==> src/rtl/hazard_pkg.sv <==
// hazard_pkg: shared types for the hazard/forwarding controller.
//   fwd_sel_e  : forward-mux select encoding for one operand port.
//   hz_state_e : controller FSM state (RUN / MC_WAIT).
package hazard_pkg;

  typedef enum logic [1:0] {
    FWD_RF  = 2'b00,  // operand from register file
    FWD_WB  = 2'b01,  // operand from WB-stage result
    FWD_MEM = 2'b10   // operand from MEM-stage ALU result
  } fwd_sel_e;

  typedef enum logic [0:0] {
    RUN     = 1'b0,
    MC_WAIT = 1'b1
  } hz_state_e;

endpackage

==> src/rtl/hazard_forward_ctrl_fwd_sel_unit.sv <==
// fwd_sel_unit: forward-select decision for a single EX source-operand port.
// Ports:
//   ex_rs        in  REG_AW  source register read by the EX instruction
//   mem_rd       in  REG_AW  destination of the MEM instruction
//   mem_regwrite in  1       MEM instruction writes mem_rd
//   wb_rd        in  REG_AW  destination of the WB instruction
//   wb_regwrite  in  1       WB instruction writes wb_rd
//   sel          out 2       fwd_sel_e encoding (MEM beats WB, x0 never forwarded)
module fwd_sel_unit
  import hazard_pkg::*;
#(
  parameter int REG_AW = 5
) (
  input  logic [REG_AW-1:0] ex_rs,
  input  logic [REG_AW-1:0] mem_rd,
  input  logic              mem_regwrite,
  input  logic [REG_AW-1:0] wb_rd,
  input  logic              wb_regwrite,
  output logic [1:0]        sel
);

  logic mem_hit;
  logic wb_hit;

  // Register x0 is hard-wired zero, so a "write" to it must never be forwarded.
  assign mem_hit = mem_regwrite && (mem_rd != '0) && (mem_rd == ex_rs);
  assign wb_hit  = wb_regwrite  && (wb_rd  != '0) && (wb_rd  == ex_rs);

  // MEM holds the younger result, so it takes priority over WB.
  always_comb begin
    if (mem_hit) begin
      sel = FWD_MEM;
    end else if (wb_hit) begin
      sel = FWD_WB;
    end else begin
      sel = FWD_RF;
    end
  end

endmodule

==> src/rtl/hazard_forward_ctrl.sv <==
// hazard_forward_ctrl: hazard/forwarding controller for a 5-stage pipeline.
// Generates forward-mux selects for NUM_RS operand ports, load-use stalls,
// taken-branch flushes, and a RUN/MC_WAIT FSM that freezes the front end while a
// variable-latency EX op runs, with a watchdog that aborts it after MC_TIMEOUT cycles.
// Ports:
//   clk, reset (sync, active-high)
//   id_rs/id_rs_used, ex_rs/ex_rd/ex_regwrite/ex_memread/ex_mc_start  ID/EX stage info
//   mc_done                          multi-cycle unit result ready (pulse)
//   mem_rd/mem_regwrite, wb_rd/wb_regwrite  producer info for forwarding
//   branch_taken                     taken branch resolved in MEM
//   fwd_sel                          per-port 2-bit forward select
//   pc_write, if_id_write, id_ex_write   stage write enables
//   id_ex_bubble, ex_mem_bubble      insert zeroed controls
//   flush_if_id, flush_id_ex, flush_ex_mem  squash stage registers
//   mc_abort (pulse), mc_timeout (sticky until reset)
// Optional macro HAZARD_PERF_EN adds perf_stall_cnt / perf_flush_cnt (CNT_W, saturating).
module hazard_forward_ctrl
  import hazard_pkg::*;
#(
  parameter int REG_AW     = 5,
  parameter int NUM_RS     = 2,
  parameter int MC_TIMEOUT = 64,
  parameter int CNT_W      = 32
) (
  input  logic                     clk,
  input  logic                     reset,
  input  logic [NUM_RS*REG_AW-1:0] id_rs,
  input  logic [NUM_RS-1:0]        id_rs_used,
  input  logic [NUM_RS*REG_AW-1:0] ex_rs,
  input  logic [REG_AW-1:0]        ex_rd,
  input  logic                     ex_regwrite,
  input  logic                     ex_memread,
  input  logic                     ex_mc_start,
  input  logic                     mc_done,
  input  logic [REG_AW-1:0]        mem_rd,
  input  logic                     mem_regwrite,
  input  logic [REG_AW-1:0]        wb_rd,
  input  logic                     wb_regwrite,
  input  logic                     branch_taken,
  output logic [NUM_RS*2-1:0]      fwd_sel,
  output logic                     pc_write,
  output logic                     if_id_write,
  output logic                     id_ex_write,
  output logic                     id_ex_bubble,
  output logic                     ex_mem_bubble,
  output logic                     flush_if_id,
  output logic                     flush_id_ex,
  output logic                     flush_ex_mem,
  output logic                     mc_abort,
`ifdef HAZARD_PERF_EN
  output logic [CNT_W-1:0]         perf_stall_cnt,
  output logic [CNT_W-1:0]         perf_flush_cnt,
`endif
  output logic                     mc_timeout
);

  localparam int TW = (MC_TIMEOUT > 2) ? $clog2(MC_TIMEOUT) : 1;
  localparam logic [TW-1:0] TIMER_LAST = TW'(MC_TIMEOUT - 1);

  if (MC_TIMEOUT < 2 || CNT_W < 1) begin : g_bad_param
    $error("hazard_forward_ctrl: MC_TIMEOUT must be >= 2 and CNT_W >= 1");
  end

  // ex_regwrite is informational here: a load always writes rd, and forwarding
  // is keyed on the MEM/WB write enables, not the EX one.
  logic unused_ex_regwrite;
  assign unused_ex_regwrite = ex_regwrite;

  // ---------------- forwarding ----------------
  logic [NUM_RS*2-1:0] fwd_raw;

  for (genvar gi = 0; gi < NUM_RS; gi++) begin : g_fwd
    fwd_sel_unit #(.REG_AW(REG_AW)) u_fwd (
      .ex_rs        (ex_rs[gi*REG_AW +: REG_AW]),
      .mem_rd       (mem_rd),
      .mem_regwrite (mem_regwrite),
      .wb_rd        (wb_rd),
      .wb_regwrite  (wb_regwrite),
      .sel          (fwd_raw[gi*2 +: 2])
    );
  end

  assign fwd_sel = reset ? '0 : fwd_raw;

  // ---------------- load-use detection ----------------
  logic [NUM_RS-1:0] lu_hit;
  logic              load_use;

  for (genvar gi = 0; gi < NUM_RS; gi++) begin : g_lu
    assign lu_hit[gi] = id_rs_used[gi] && (id_rs[gi*REG_AW +: REG_AW] == ex_rd);
  end

  assign load_use = ex_memread && (ex_rd != '0) && (|lu_hit);

  // ---------------- control FSM ----------------
  hz_state_e       state_reg, state_next;
  logic [TW-1:0]   timer_reg, timer_next;
  logic            mc_timeout_reg, mc_timeout_next;

  always_comb begin
    pc_write        = 1'b1;
    if_id_write     = 1'b1;
    id_ex_write     = 1'b1;
    id_ex_bubble    = 1'b0;
    ex_mem_bubble   = 1'b0;
    flush_if_id     = 1'b0;
    flush_id_ex     = 1'b0;
    flush_ex_mem    = 1'b0;
    mc_abort        = 1'b0;
    state_next      = state_reg;
    timer_next      = timer_reg;
    mc_timeout_next = mc_timeout_reg;

    if (!reset) begin
      case (state_reg)
        RUN: begin
          if (branch_taken) begin
            // Wrong-path instructions are squashed; a multi-cycle op in EX is
            // on the wrong path too, so it is cancelled instead of started.
            flush_if_id  = 1'b1;
            flush_id_ex  = 1'b1;
            flush_ex_mem = 1'b1;
            mc_abort     = ex_mc_start;
          end else begin
            if (load_use) begin
              pc_write     = 1'b0;
              if_id_write  = 1'b0;
              id_ex_bubble = 1'b1;
            end
            if (ex_mc_start) begin
              state_next = MC_WAIT;
              timer_next = '0;
            end
          end
        end
        MC_WAIT: begin
          pc_write      = 1'b0;
          if_id_write   = 1'b0;
          id_ex_write   = 1'b0;
          ex_mem_bubble = 1'b1;
          timer_next    = timer_reg + 1'b1;
          if (mc_done) begin
            // Result ready: let the op and everything behind it advance.
            pc_write      = 1'b1;
            if_id_write   = 1'b1;
            id_ex_write   = 1'b1;
            ex_mem_bubble = 1'b0;
            state_next    = RUN;
          end else if (timer_reg == TIMER_LAST) begin
            mc_abort        = 1'b1;
            mc_timeout_next = 1'b1;
            flush_id_ex     = 1'b1;
            state_next      = RUN;
          end
        end
        default: state_next = RUN;
      endcase
    end
  end

  always_ff @(posedge clk) begin
    if (reset) begin
      state_reg      <= RUN;
      timer_reg      <= '0;
      mc_timeout_reg <= 1'b0;
    end else begin
      state_reg      <= state_next;
      timer_reg      <= timer_next;
      mc_timeout_reg <= mc_timeout_next;
    end
  end

  assign mc_timeout = mc_timeout_reg && !reset;

`ifdef HAZARD_PERF_EN
  logic [CNT_W-1:0] stall_cnt_reg;
  logic [CNT_W-1:0] flush_cnt_reg;

  always_ff @(posedge clk) begin
    if (reset) begin
      stall_cnt_reg <= '0;
      flush_cnt_reg <= '0;
    end else begin
      if (!pc_write && (stall_cnt_reg != '1)) stall_cnt_reg <= stall_cnt_reg + 1'b1;
      if (branch_taken && (flush_cnt_reg != '1)) flush_cnt_reg <= flush_cnt_reg + 1'b1;
    end
  end

  assign perf_stall_cnt = stall_cnt_reg;
  assign perf_flush_cnt = flush_cnt_reg;
`endif

`ifndef SYNTHESIS
  // EX/MEM only holds bubbles while waiting, so no branch can resolve then.
  a_no_branch_in_wait: assert property (@(posedge clk) disable iff (reset)
    !(state_reg == MC_WAIT && branch_taken));
`endif

endmodule

==> config.mk <==
export PLATFORM = ihp-sg13g2
export DESIGN_NAME = hazard_forward_ctrl
export DESIGN_NICKNAME = d
export VERILOG_FILES = /design/src/rtl/hazard_pkg.sv /design/src/rtl/hazard_forward_ctrl_fwd_sel_unit.sv /design/src/rtl/hazard_forward_ctrl.sv
export SDC_FILE = /design/constraint.sdc
export NUM_CORES = 1
export LEC_CHECK = 0
export BUFFER_PORTS_ARGS = -buffer_cell sg13g2_buf_2
export CORE_AREA = 18 18 81 84
export CTS_BUF_LIST = sg13g2_buf_8
export DETAILED_ROUTE_END_ITERATION = 8
export DIE_AREA = 0 0 99 102
export GPL_ROUTABILITY_DRIVEN = 0
export PLACE_DENSITY = 0.83
export SYNTH_ARGS = -nofsm -noshare
export SYNTH_HDL_FRONTEND = slang
export SYNTH_SLANG_ARGS = --single-unit
==> constraint.sdc <==
create_clock -name clk -period 1.05 [get_ports clk]
set_clock_uncertainty 0.05 [all_clocks]
set_input_delay 0.105 -clock clk [delete_from_list [all_inputs] [get_ports clk]]
set_output_delay 0.105 -clock clk [all_outputs]
set_load 0.01 [all_outputs]
### Word level (Yosys, flattened, before mapping)

Index checks and enable logic that the tools add are counted.

* bits in registers: 8
* output and inout bits: 14
* bits of input ports: 46
* word-level logic and storage cells: 70

* bitwise logic cells: 2
* equal/unequal tests: 9
* reduce and logical (&&, ||, !) cells: 18
* muxes and demuxes: 37
* add/subtract/negate cells: 1

Operators by type and width (number)
* == test 5 bit: 6
* 2-to-1 mux 1 bit: 27
* nonzero test 5 bit: 3
* 2-to-1 mux 6 bit: 2
* case mux 6 bit (2 select lines): 1
* logical AND 1 bit: 11
* case mux 1 bit (2 select lines): 4
* adder 6 x 1 -> 6 bit (second input constant): 1
* == test 6 bit (second input constant): 1
* 2-to-1 mux 2 bit: 2
* 2-to-1 mux 4 bit: 1
* != test 2 bit (second input constant): 2
* AND reduction 3 bit: 1
* inverter 1 bit: 2
* AND reduction 2 bit: 1
* OR reduction 2 bit: 1
* logical NOT 1 bit: 1

### Logic depth before layout (Yosys ltp)

Gate-level depths: netlist of the first run.

* depth in word-level cells: 8
* mapped depth: 6
* mapped depth without buffers: 5

### Cells and area by module

A second synthesis of the first run with hierarchy kept.

* cell total of the unflattened synthesis: 118
* area total of the unflattened synthesis: 1580.3 um^2

Modules (own cells, without submodules)
* hazard_forward_ctrl: seq. area each 391.9 um^2, area an instance 1050.5 um^2, instances 1, cells an instance 76
* fwd_sel_unit: seq. area each 0.0 um^2, area an instance 264.9 um^2, instances 2, cells an instance 21

### Worst setup path before layout of the first run

Ideal clock, no wire load.

* path type: input -> output
* start point: in ex_rd[2]
* end point: out pc_write
* data arrival time: 0.896 ns
* required time: 0.895 ns
* stages on the path: 6
* buffers on the path: 1
* slack: -0.001 ns
* path through: xor2_1 > nor4_1 > nand3_1 > a221oi_1 > nor2_1 > buf_1

* word-level cells in the longest chain between the ends: 8
* elaborated cells between the ends (all ways): 12
* those cells by class: 2 x eq/ne; 4 x mux; 6 x reduce/logical

Ends and longest elaborated chain
* start: declaration: RTL line hazard_forward_ctrl.sv:30 `input logic [REG_AW-1:0] ex_rd,`
* == test 5 bit: RTL line hazard_forward_ctrl.sv:90 `assign lu_hit[gi] = id_rs_used[gi] && (id_rs[gi*REG_AW +: REG_AW] == ex_rd);`
* logical AND 1 bit: RTL line hazard_forward_ctrl.sv:90
* OR reduction 2 bit: RTL line hazard_forward_ctrl.sv:93 `assign load_use = ex_memread && (ex_rd != '0) && (|lu_hit);`
* logical AND 1 bit (*): RTL line hazard_forward_ctrl.sv:93
* 2-to-1 mux 1 bit (*) (2 in a row)
* case mux 1 bit (2 select lines) (*)
* 2-to-1 mux 1 bit (*)
* end: declaration: RTL line hazard_forward_ctrl.sv:41 `output logic pc_write,`

Mark *: on every way between the ends. The rest lies on a longest branch, timed or not.

### Final worst setup path of the first run

* start point: reg timer_reg[4]
* end point: out mc_abort

* word-level cells in the longest chain between the ends: 5

Ends and longest elaborated chain
* start: declaration: RTL line hazard_forward_ctrl.sv:97 `logic [TW-1:0] timer_reg, timer_next;`
* start signal: assignment: RTL line hazard_forward_ctrl.sv:168 `timer_reg <= timer_next;`
* == test 6 bit: RTL line hazard_forward_ctrl.sv:149 `end else if (timer_reg == TIMER_LAST) begin`
* 2-to-1 mux 1 bit: RTL line hazard_forward_ctrl.sv:149
* 2-to-1 mux 1 bit: RTL line hazard_forward_ctrl.sv:142 `if (mc_done) begin`
* case mux 1 bit (2 select lines): RTL line hazard_forward_ctrl.sv:115 `case (state_reg)`
* 2-to-1 mux 1 bit: RTL line hazard_forward_ctrl.sv:114 `if (!reset) begin`
* end: declaration: RTL line hazard_forward_ctrl.sv:49 `output logic mc_abort,`

No other way between the ends.

==> results_dict.tcl, run 1 <==
set metrics [dict create \
    grt_usage_pct 6.29 \
    multi_input_area_um2 1140 \
    crit_arrival_ns 0.99 \
    total_leakage_power_nw 110 \
    ctsLongestPathBuffers 2 \
    seq_area_frac_synth_pct 26.2 \
    htree_levels 1 \
    dieArea_um2 10100 \
    critPathTopFamily "simple AND/OR/NAND/NOR gates" \
    slew_headroom_pct 91.0 \
    start_util_pct 37.3 \
    drv_slew 0 \
    final.setup.tns_ns -0.391 \
    period_minus_slack_ns 1.15 \
    outcome "finished with violations" \
    drtAntennaViolNets 0 \
    synth_compound_area_share_pct 7.03 \
    syn_inst 109 \
    endpoint "mc_abort" \
    rsz0062_at_grt "true" \
    crit_chain "nand3_1 -> inv_1 -> nand4_1 -> buf_2 -> nand2b_1 -> a21oi_2 -> buf_2" \
    drive_above_1_share_pct 38.7 \
    synth.area.mux_share_pct 1.21 \
    synthesis.area_um2 1500 \
    grt_max_degree 9 \
    synth_top_area_share_pct 26.2 \
    layout_setup_ws_ns -0.0951 \
    hold_path_class "in2reg" \
    num_tap_cells 0 \
    worst_pin_slew_ns 0.226 \
    synth_comb_area_leader "simple AND/OR/NAND/NOR gates" \
    reg2reg_from "timer_reg[0]" \
    final_nets 247 \
    row_count 17 \
    failed_checks "negative setup slack" \
    vdd_drop_max_mv 6.79 \
    firstDrtPassIters 4 \
    core_um2 4010 \
    fanout_violations 0 \
    cp_slowest_cell "dfrbpq_2" \
    grt_pass1_vias 1036 \
    finalWirelength_um 4670 \
    drc_errors 0 \
    drtIter0Drc 94 \
    ys_types 22 \
    power_frac_seq_pct 44.4 \
    grt_pass1_wl_um 6740 \
    routed-via-count 1031 \
    p_int_mw 0.765 \
    syn_avg_cell_area_um2 13.7 \
    ys_ff_latch 8 \
    path_clk_slew_ns 0.02 \
    area_growth_pct 69.0 \
    metal2_usage_pct 16.4 \
    cpPeakStageDelay_ns 0.18 \
    crit_fanout 3 \
    antenna_found_initial 0 \
    hold_viol_final 0 \
    worstSkewPairLatency_ns 0.12 \
    critical_path_class "reg2out" \
    clockRootBuffer "buf_8" \
    cts_tree "done" \
    switchingPower_mw 0.190 \
    clock_sinks 8 \
    endpoint_kind "primary output" \
    crit_path_start_kind "flop" \
    io-pin-count 60 \
    metal3_usage_pct 9.48 \
    crit_start "timer_reg[4]" \
    overflow 0 \
    die_y_um 102 \
    synthSimpleGateAreaFrac_pct 33.5 \
    p_total_mw 0.954 \
    io_buffers 58 \
    dpl.hpwl_um 3820 \
    use_metal4_pct 0 \
    yosysWarnings 1 \
    vias_per_cell 5.18 \
    p_sw_share_pct 19.9 \
    synth_xor_area_share_pct 29.1 \
    synthTopCellsByArea "dfrbpq_1, xor2_1, xnor2_1, nand3_1, nor4_1" \
    fmax_ghz 0.873 \
    crit_cells 7 \
    path_buf_inv 3 \
    die_x_um 99 \
    power_frac_comb_pct 24.8 \
    power_frac_clock_pct 30.8 \
    yosysTopAreaCell "dfrbpq_1" \
    cts_buffers 3 \
    r2r.worst_path.cells 4 \
    regArea_um2 397 \
    busiest_layer "Metal2" \
    largest_reg_flops 6 \
    cp_common_cell "buf_2" \
    n_antenna_cell 0 \
    wire_per_inst_um 23.5 \
    max_cap_viol_count 0 \
    r2r_end "timer_reg[4]" \
    post-route-period-util_pct 109 \
    cp.required_ns 0.89 \
    p_per_area_nw_per_um2 377 \
    setup_viol 6 \
    nFillCells 218 \
    r2r_slack_ns 0.11 \
]
==> Yosys cell counts, drive strengths merged <==
master	n
nand2	3
xor2	21
nor2b	8
or2	5
nand2b	2
nor4	7
a21oi	6
mux2	1
nor2	8
and2	1
buf	3
xnor2	9
dfrbpq	8
inv	3
nand3	9
tiehi	1
or4	3
nand4	2
o21ai	4
and4	1
nand3b	3
a221oi	1
==> worst min path at each step <==
stage / startpoint / to / cells after the start
6_report: reset / timer_reg[4] / 3
4_1_cts: reset / timer_reg[4] / 3
3_3_place_gp: timer_reg[3] / timer_reg[3] / 2
2_1_floorplan: reset / mc_timeout / 1
3_5_place_dp: timer_reg[3] / timer_reg[3] / 2
5_1_grt: reset / timer_reg[4] / 3
==> cells by family after synthesis <==
| family | after synthesis |
|---|---|
| buf+inv | 6 |
| other cells | 1 |
| compound gates | 11 |
| mux | 1 |
| simple gates | 52 |
| flops | 8 |
| xor+xnor | 30 |
==> per-layer routing <==
| layer | up-vias | routed length, um |
|---|---|---|
| Metal4 | 2 | 76 |
| Metal1 | 554 | - |
| Metal5 | - | 13 |
| Metal2 | 453 | 2460 |
| Metal3 | 22 | 2120 |
==> through the flow <==
step / std cells / worst slack [ns] / utilization, % / instance area [um^2] / hold WS [ns]
2_1_floorplan: 116 / 0.00155 / - / 1550 / 0.200
3_3_place_gp: 187 / -0.0636 / 54.2 / 2170 / 0.271
3_5_place_dp: 187 / -0.141 / 54.2 / 2170 / 0.274
4_1_cts: 195 / -0.0709 / 59.6 / 2390 / 0.213
5_1_grt: 199 / -0.153 / 63.1 / 2530 / 0.237
6_report: 199 / -0.0951 / 63.1 / 2530 / 0.221
==> power by group through the flow <==
stage          Clock, mW  Sequential, mW  Combinational, mW
2_1_floorplan          0           0.425             0.0855
3_3_place_gp           0           0.425              0.189
3_5_place_dp           0           0.425              0.195
4_1_cts            0.299           0.423              0.215
5_1_grt            0.322           0.423              0.254
6_report           0.294           0.424              0.237
==> cell type report <==
cell class	count	share of cell area, %
Clock buffer	3	2.80
Inverter	3	0.646
Multi-Input combinational cell	94	45.3
Sequential cell	8	15.7
Tie cell	8	2.30
Timing Repair Buffer	83	33.3
==> placed cells by master, fill, tap and decap left out, types with 2 or more instances in the layout <==
| cell | synthesis | layout |
|---|---|---|
| dfrbpq_2 | 0 | 3 |
| nor2_2 | 0 | 2 |
| nor2b_2 | 0 | 2 |
| nand4_1 | 2 | 2 |
| buf_8 | 0 | 7 |
| buf_2 | 0 | 54 |
| inv_1 | 3 | 3 |
| tiehi | 1 | 8 |
| or2_1 | 5 | 5 |
| o21ai_1 | 4 | 4 |
| nor2b_1 | 8 | 6 |
| dfrbpq_1 | 8 | 5 |
| or4_1 | 3 | 3 |
| nand3b_1 | 3 | 3 |
| buf_1 | 3 | 23 |
| a21oi_1 | 6 | 5 |
| nand3_1 | 9 | 9 |
| nand2b_1 | 2 | 2 |
| nor4_2 | 0 | 6 |
| buf_16 | 0 | 2 |
| nand2_1 | 3 | 3 |
| nor2_1 | 8 | 6 |
| xor2_1 | 21 | 21 |
| xnor2_1 | 9 | 9 |
==> worst register-to-register path, stage delays in order (launching register included) <==
cell	delay [ns]
dfrbpq_1	0.23
nand3_1	0.17
nor2_1	0.13
mux2_1	0.19
nor2_1	0.05
==> what timing repair did <==
action | in CTS | in global routing
pin swaps | 16 | 14
hold buffers | 0 | 0
gates cloned | 0 | 0
setup buffers | 5 | 4
gates resized for setup | 12 | 10
setup endpoints to repair | 6 | 9
Note: power is estimated with default switching activity, not from simulation.
==> inputs of run 2 (changes only) <==
--- a/config.mk
+++ b/config.mk
@@ -5,13 +5,14 @@
 export SDC_FILE = /design/constraint.sdc
 export NUM_CORES = 1
 export LEC_CHECK = 0
+export ABC_AREA = 1
 export BUFFER_PORTS_ARGS = -buffer_cell sg13g2_buf_2
 export CORE_AREA = 18 18 81 84
 export CTS_BUF_LIST = sg13g2_buf_8
 export DETAILED_ROUTE_END_ITERATION = 8
 export DIE_AREA = 0 0 99 102
 export GPL_ROUTABILITY_DRIVEN = 0
-export PLACE_DENSITY = 0.83
+export PLACE_DENSITY = 0.88
 export SYNTH_ARGS = -nofsm -noshare
 export SYNTH_HDL_FRONTEND = slang
 export SYNTH_SLANG_ARGS = --single-unit
==> results_dict.tcl, run 2 <==
set metrics [dict create \
    crit_start "timer_reg[1]" \
    cp_slowest_cell "dfrbpq_2" \
    vdd_drop_max_mv 6.48 \
    htree_levels 1 \
    yosysWarnings 1 \
    drc_errors 0 \
    worst_pin_slew_ns 0.169 \
    dpl.hpwl_um 3760 \
    endpoint_kind "primary output" \
    endpoint "mc_abort" \
    wl_metal4_um 93 \
    yosysMostFrequentCell "nand2_1" \
    total_leakage_power_nw 109 \
    worstSkewPairLatency_ns 0.12 \
    fanout_violations 0 \
    slew_headroom_pct 93.2 \
    reg2reg_from "timer_reg[1]" \
    dr_wl_metal3_um 2170 \
    fin_area_um2 2380 \
    wire_per_inst_um 19.1 \
    ctsLongestPathBuffers 2 \
    clockRootBuffer "buf_8" \
    r2r_slack_ns 0.08 \
    drv_slew 0 \
    ys_ff_latch 8 \
    hold_viol_final 0 \
    overflow 0 \
    post-route-period-util_pct 99.9 \
    largest_reg_flops 6 \
    io_buffers 58 \
    setup_viol 0 \
    final_cell_mix "buf_2, nand2_1, nor2_1" \
    final_nets 271 \
    crit_chain "nand2_2 -> nor2b_2 -> nand2_2 -> nor2b_2 -> nand2_2 -> nor2_2 -> nor2_2 -> nor2_2 -> buf_2" \
    r2r_end "timer_reg[5]" \
    yosysTopAreaCell "dfrbpq_1" \
    vias_per_cell 4.70 \
    fmax_ghz 0.954 \
    drive_above_1_share_pct 35.9 \
    path_clk_slew_ns 0.02 \
    cts_buffers 3 \
    cpPeakStageDelay_ns 0.19 \
    row_count 17 \
    p_per_area_nw_per_um2 386 \
    hold_path_class "in2reg" \
    die_y_um 102 \
    start_util_pct 42.1 \
    outcome "complete, no violations" \
    max_cap_viol_count 0 \
    antenna_found_initial 0 \
    die_x_um 99 \
    synth_top_area_share_pct 23.2 \
    final_common_cell "buf_2" \
    crit_arrival_ns 0.89 \
    drtAntennaViolNets 0 \
    nFillCells 262 \
    routed-via-count 1048 \
    drtIter0Drc 47 \
    io-pin-count 60 \
    core_um2 4010 \
    area_growth_pct 41.1 \
    grt_pass1_wl_um 6600 \
    num_tap_cells 0 \
    synthesis.area_um2 1690 \
    cp.required_ns 0.89 \
    holdWs_ns 0.126 \
    seq_area_frac_synth_pct 23.2 \
    crit_fanout 3 \
    syn_inst 151 \
    place_area_um2 2260 \
    grt_pass1_vias 1075 \
    synth_common_cells "nand2_1, nor2_1, inv_1, xor2_1, nor3_1" \
    finalWirelength_um 4260 \
    synth_ff_type "dfrbpq_1" \
    period_minus_slack_ns 1.05 \
    cts_hold_buf 0 \
    firstDrtPassIters 4 \
    clock_sinks 8 \
    wl_metal2_um 1990 \
    top_layer "Metal4" \
    r2r.worst_path.cells 9 \
    dieArea_um2 10100 \
    synthTopCellsByArea "dfrbpq_1, xor2_1, nand2_1, nor2_1, xnor2_1" \
    critical_path_class "reg2out" \
    syn_avg_cell_area_um2 11.2 \
    grt_usage_pct 5.94 \
    grt_max_degree 9 \
    n_antenna_cell 0 \
    crit_path_start_kind "flop" \
    ys_types 23 \
    rsz0062_at_grt "true" \
    cts_tree "done" \
]
==> run 2: worst min path at each step <==
stage / startpoint / endpoint / slack (ns) / cells after the start
final: reset / state_reg / 0.13 / 2
after global routing: reset / state_reg / 0.14 / 2
after CTS: reset / state_reg / 0.12 / 2
after detailed placement: mc_timeout_reg / mc_timeout_reg / 0.24 / 2
after global placement: mc_timeout_reg / mc_timeout_reg / 0.23 / 2
after floorplan: reset / state_reg / 0.11 / 1
==> run 2: worst max-delay path: cells and delay by family, from the launching register on <==
family / cells / cell delay, ns
simple gates: 8 / 0.51
flops: 1 / 0.19
buf+inv: 1 / 0.08
==> run 2: routing by layer <==
| metal | vias to the layer above | global-route usage, % |
|---|---|---|
| Metal5 | - | 0 |
| Metal4 | 0 | 0.235 |
| Metal3 | 15 | 10.6 |
| Metal2 | 421 | 13.2 |
| Metal1 | 612 | - |
==> run 2: cell type report <==
| cell class | instances | area [um^2] | area share, % |
|---|---|---|---|
| Clock buffer | 3 | 70.8 | 2.97 |
| Inverter | 20 | 116 | 4.87 |
| Multi-Input combinational cell | 120 | 1170 | 49.2 |
| Sequential cell | 8 | 397 | 16.7 |
| Tie cell | 8 | 58.1 | 2.44 |
| Timing Repair Buffer | 64 | 570 | 23.9 |
==> run 2: what timing repair did <==
item / CTS / global route
setup endpoints to repair: 2 / 4
setup buffers: 3 / 2
pin swaps: 0 / 1
gates resized for setup: 3 / 3
==> run 2: kinds of logic after synthesis <==
| group | after synthesis | share of synthesized area [%] |
|---|---|---|
| other cells | 1 | 0.430 |
| simple gates | 82 | 40.8 |
| compound gates | 15 | 8.16 |
| xor+xnor | 23 | 19.8 |
| flops | 8 | 23.2 |
| buf+inv | 22 | 7.63 |
==> run 2: report_power, final <==
part,switching [mW],internal [mW]
Sequential,0.00310,0.421
Clock,0.0798,0.210
Combinational,0.101,0.105
Total,0.184,0.736
==> run 2: metrics by stage <==
step | power [mW] | utilization (%) | setup slack (ns) | setup TNS (ns) | std cells
final | 0.920 | 59.5 | 0.00126 | 0 | 223
after global routing | 0.967 | 59.5 | -0.0657 | -0.118 | 223
after CTS | 0.925 | 58.8 | 0.00436 | 0 | 221
after detailed placement | 0.628 | 56.3 | 0.0646 | 0 | 215
after global placement | 0.624 | 56.3 | 0.0886 | 0 | 215
after floorplan | 0.526 | - | 0.167 | 0 | 158
==> inputs of run 3 (changes only) <==
==> constraint.sdc (replaced) <==
create_clock -name clk -period 1.1 [get_ports clk]
set_clock_uncertainty 0.05 [all_clocks]
set_input_delay 0.11 -clock clk [delete_from_list [all_inputs] [get_ports clk]]
set_output_delay 0.11 -clock clk [all_outputs]
set_load 0.01 [all_outputs]
==> results_dict.tcl, run 3 (synthesis gave the netlist of run 2 again) <==
set metrics [dict create \
    total_leakage_power_nw 111 \
    worst_pin_slew_ns 0.173 \
    endpoint_kind "primary output" \
    final_nets 271 \
    outcome "complete, no violations" \
    core_um2 4010 \
    crit_arrival_ns 0.93 \
    io_buffers 58 \
    wl_metal2_um 2090 \
    slew_headroom_pct 93.1 \
    power_frac_comb_pct 22.3 \
    critical_path_class "reg2out" \
    fmax_ghz 0.920 \
    final_cells 223 \
    io-pin-count 60 \
    clock_sinks 8 \
    die_y_um 102 \
    drtAntennaViolNets 0 \
    n_antenna_cell 0 \
    drc_errors 0 \
    htree_levels 1 \
    p_total_mw 0.881 \
    p_sw_share_pct 20.3 \
    start_util_pct 42.1 \
    postLayoutCoreUtil_pct 59.3 \
    antenna_found_initial 0 \
    power_frac_clock_pct 31.6 \
    row_count 17 \
    routed-via-count 1055 \
    drive_above_1_share_pct 35.0 \
    grt_max_degree 8 \
    largest_reg_flops 6 \
    setup_viol 0 \
    firstDrtPassIters 3 \
    vdd_drop_max_mv 8.42 \
    max_cap_viol_count 0 \
    r2r_end "state_reg" \
    fanout_violations 0 \
    switchingPower_mw 0.179 \
    p_per_area_nw_per_um2 371 \
    dpl.hpwl_um 3830 \
    post-place-ws_ns 0.105 \
    power_frac_seq_pct 46.0 \
    final_common_cell "buf_2" \
    hold_depth 2 \
    reg2reg_from "timer_reg[0]" \
    overflow 0 \
    r2r.worst_path.cells 8 \
    ctsLongestPathBuffers 2 \
    vias_per_cell 4.73 \
    die_x_um 99 \
    crit_fanout 4 \
    area_growth_pct 40.7 \
    wire_per_inst_um 19.4 \
    num_tap_cells 0 \
    cts_hold_buf 0 \
    dieArea_um2 10100 \
    place_inst 216 \
    grt_pass1_wl_um 6770 \
    holdPathEnd "state_reg" \
    grt_pass1_vias 1081 \
    cts_tree "done" \
    post-route-period-util_pct 98.8 \
    fin_area_um2 2380 \
    hold_path_class "in2reg" \
    hold_viol_final 0 \
    grt_usage_pct 6.00 \
    crit_path_start_kind "flop" \
    p_int_mw 0.702 \
    finalWirelength_um 4330 \
    place_area_um2 2270 \
    drv_slew 0 \
    worstSkewPairLatency_ns 0.12 \
    path_clk_slew_ns 0.02 \
    dr_wl_metal3_um 2220 \
    cts_buffers 3 \
    final_cell_mix "buf_2, nand2_1, nor2_1" \
    r2r_slack_ns 0.18 \
    hp-start "reset" \
    drtIter0Drc 66 \
    layout_setup_ws_ns 0.0136 \
    rsz0062_at_grt "true" \
    period_minus_slack_ns 1.09 \
    clockRootBuffer "buf_8" \
    nFillCells 250 \
    wl_metal4_um 17 \
    cp.required_ns 0.94 \
]
run 3: changes by cell type in the layout (fill, tap and decap cells not counted):
| cell | delta |
|---|---|
| inv_2 | -1 |
| inv_1 | +1 |
| a21oi_1 | +1 |
| a21oi_2 | -1 |
run 3: area by class of cell:
cell class	count	area [um^2]	area share [%]
multi-input cells	120	1170	49.1
flip-flops and latches	8	397	16.7
tie cells	8	58.1	2.44
clock buffers	3	70.8	2.98
repair buffers	64	570	24.0
inverters	20	114	4.81
run 3: metal layers:
layer	vias up	GRT usage [%]	part of all wire, %
Metal3	6	10.8	51
Metal1	611	-	-
Metal2	438	13.4	48
Metal4	0	0	0.39
Metal5	-	0	0
run 3: worst max path at each step:
| stage | start | to | slack [ns] | cells past startpoint |
|---|---|---|---|---|
| CTS | timer_reg[1] | mc_abort | 0.01 | 9 |
| detailed placement | timer_reg[0] | mc_abort | 0.11 | 9 |
| global route | timer_reg[0] | mc_abort | -0.05 | 9 |
| global placement | timer_reg[0] | mc_abort | 0.13 | 9 |
| floorplan | state_reg | mc_abort | 0.21 | 8 |
| finish | timer_reg[0] | mc_abort | 0.01 | 9 |
run 3: per-stage QoR:
stage / TNS, ns / hold WS (ns)
floorplan: 0 / 0.113
global placement: 0 / 0.235
detailed placement: 0 / 0.236
CTS: 0 / 0.137
global route: -0.0990 / 0.148
finish: 0 / 0.141
run 3: power by group through the flow:
stage          clock [mW]  combinational (mW)  sequential, mW
6_report            0.279               0.197           0.406
5_1_grt             0.297               0.218           0.406
2_1_floorplan           0              0.0956           0.406
3_3_place_gp            0               0.189           0.407
4_1_cts             0.282               0.195           0.405
3_5_place_dp            0               0.194           0.407
run 3: critical path: stages (launching register included):
cell	delay (ns)
dfrbpq_2	0.20
nand2_2	0.06
nor2b_2	0.06
nand2_2	0.07
nor2b_2	0.08
nand2_2	0.08
nor2_1	0.07
nor2_1	0.05
nor2_2	0.05
buf_2	0.08
run 3: repair_timing:
item,in CTS,in global routing
resized for setup,2,2
pin swaps,0,3
hold endpoints to repair,0,0
endpoints found under the setup margin,2,4
setup buffers,1,3
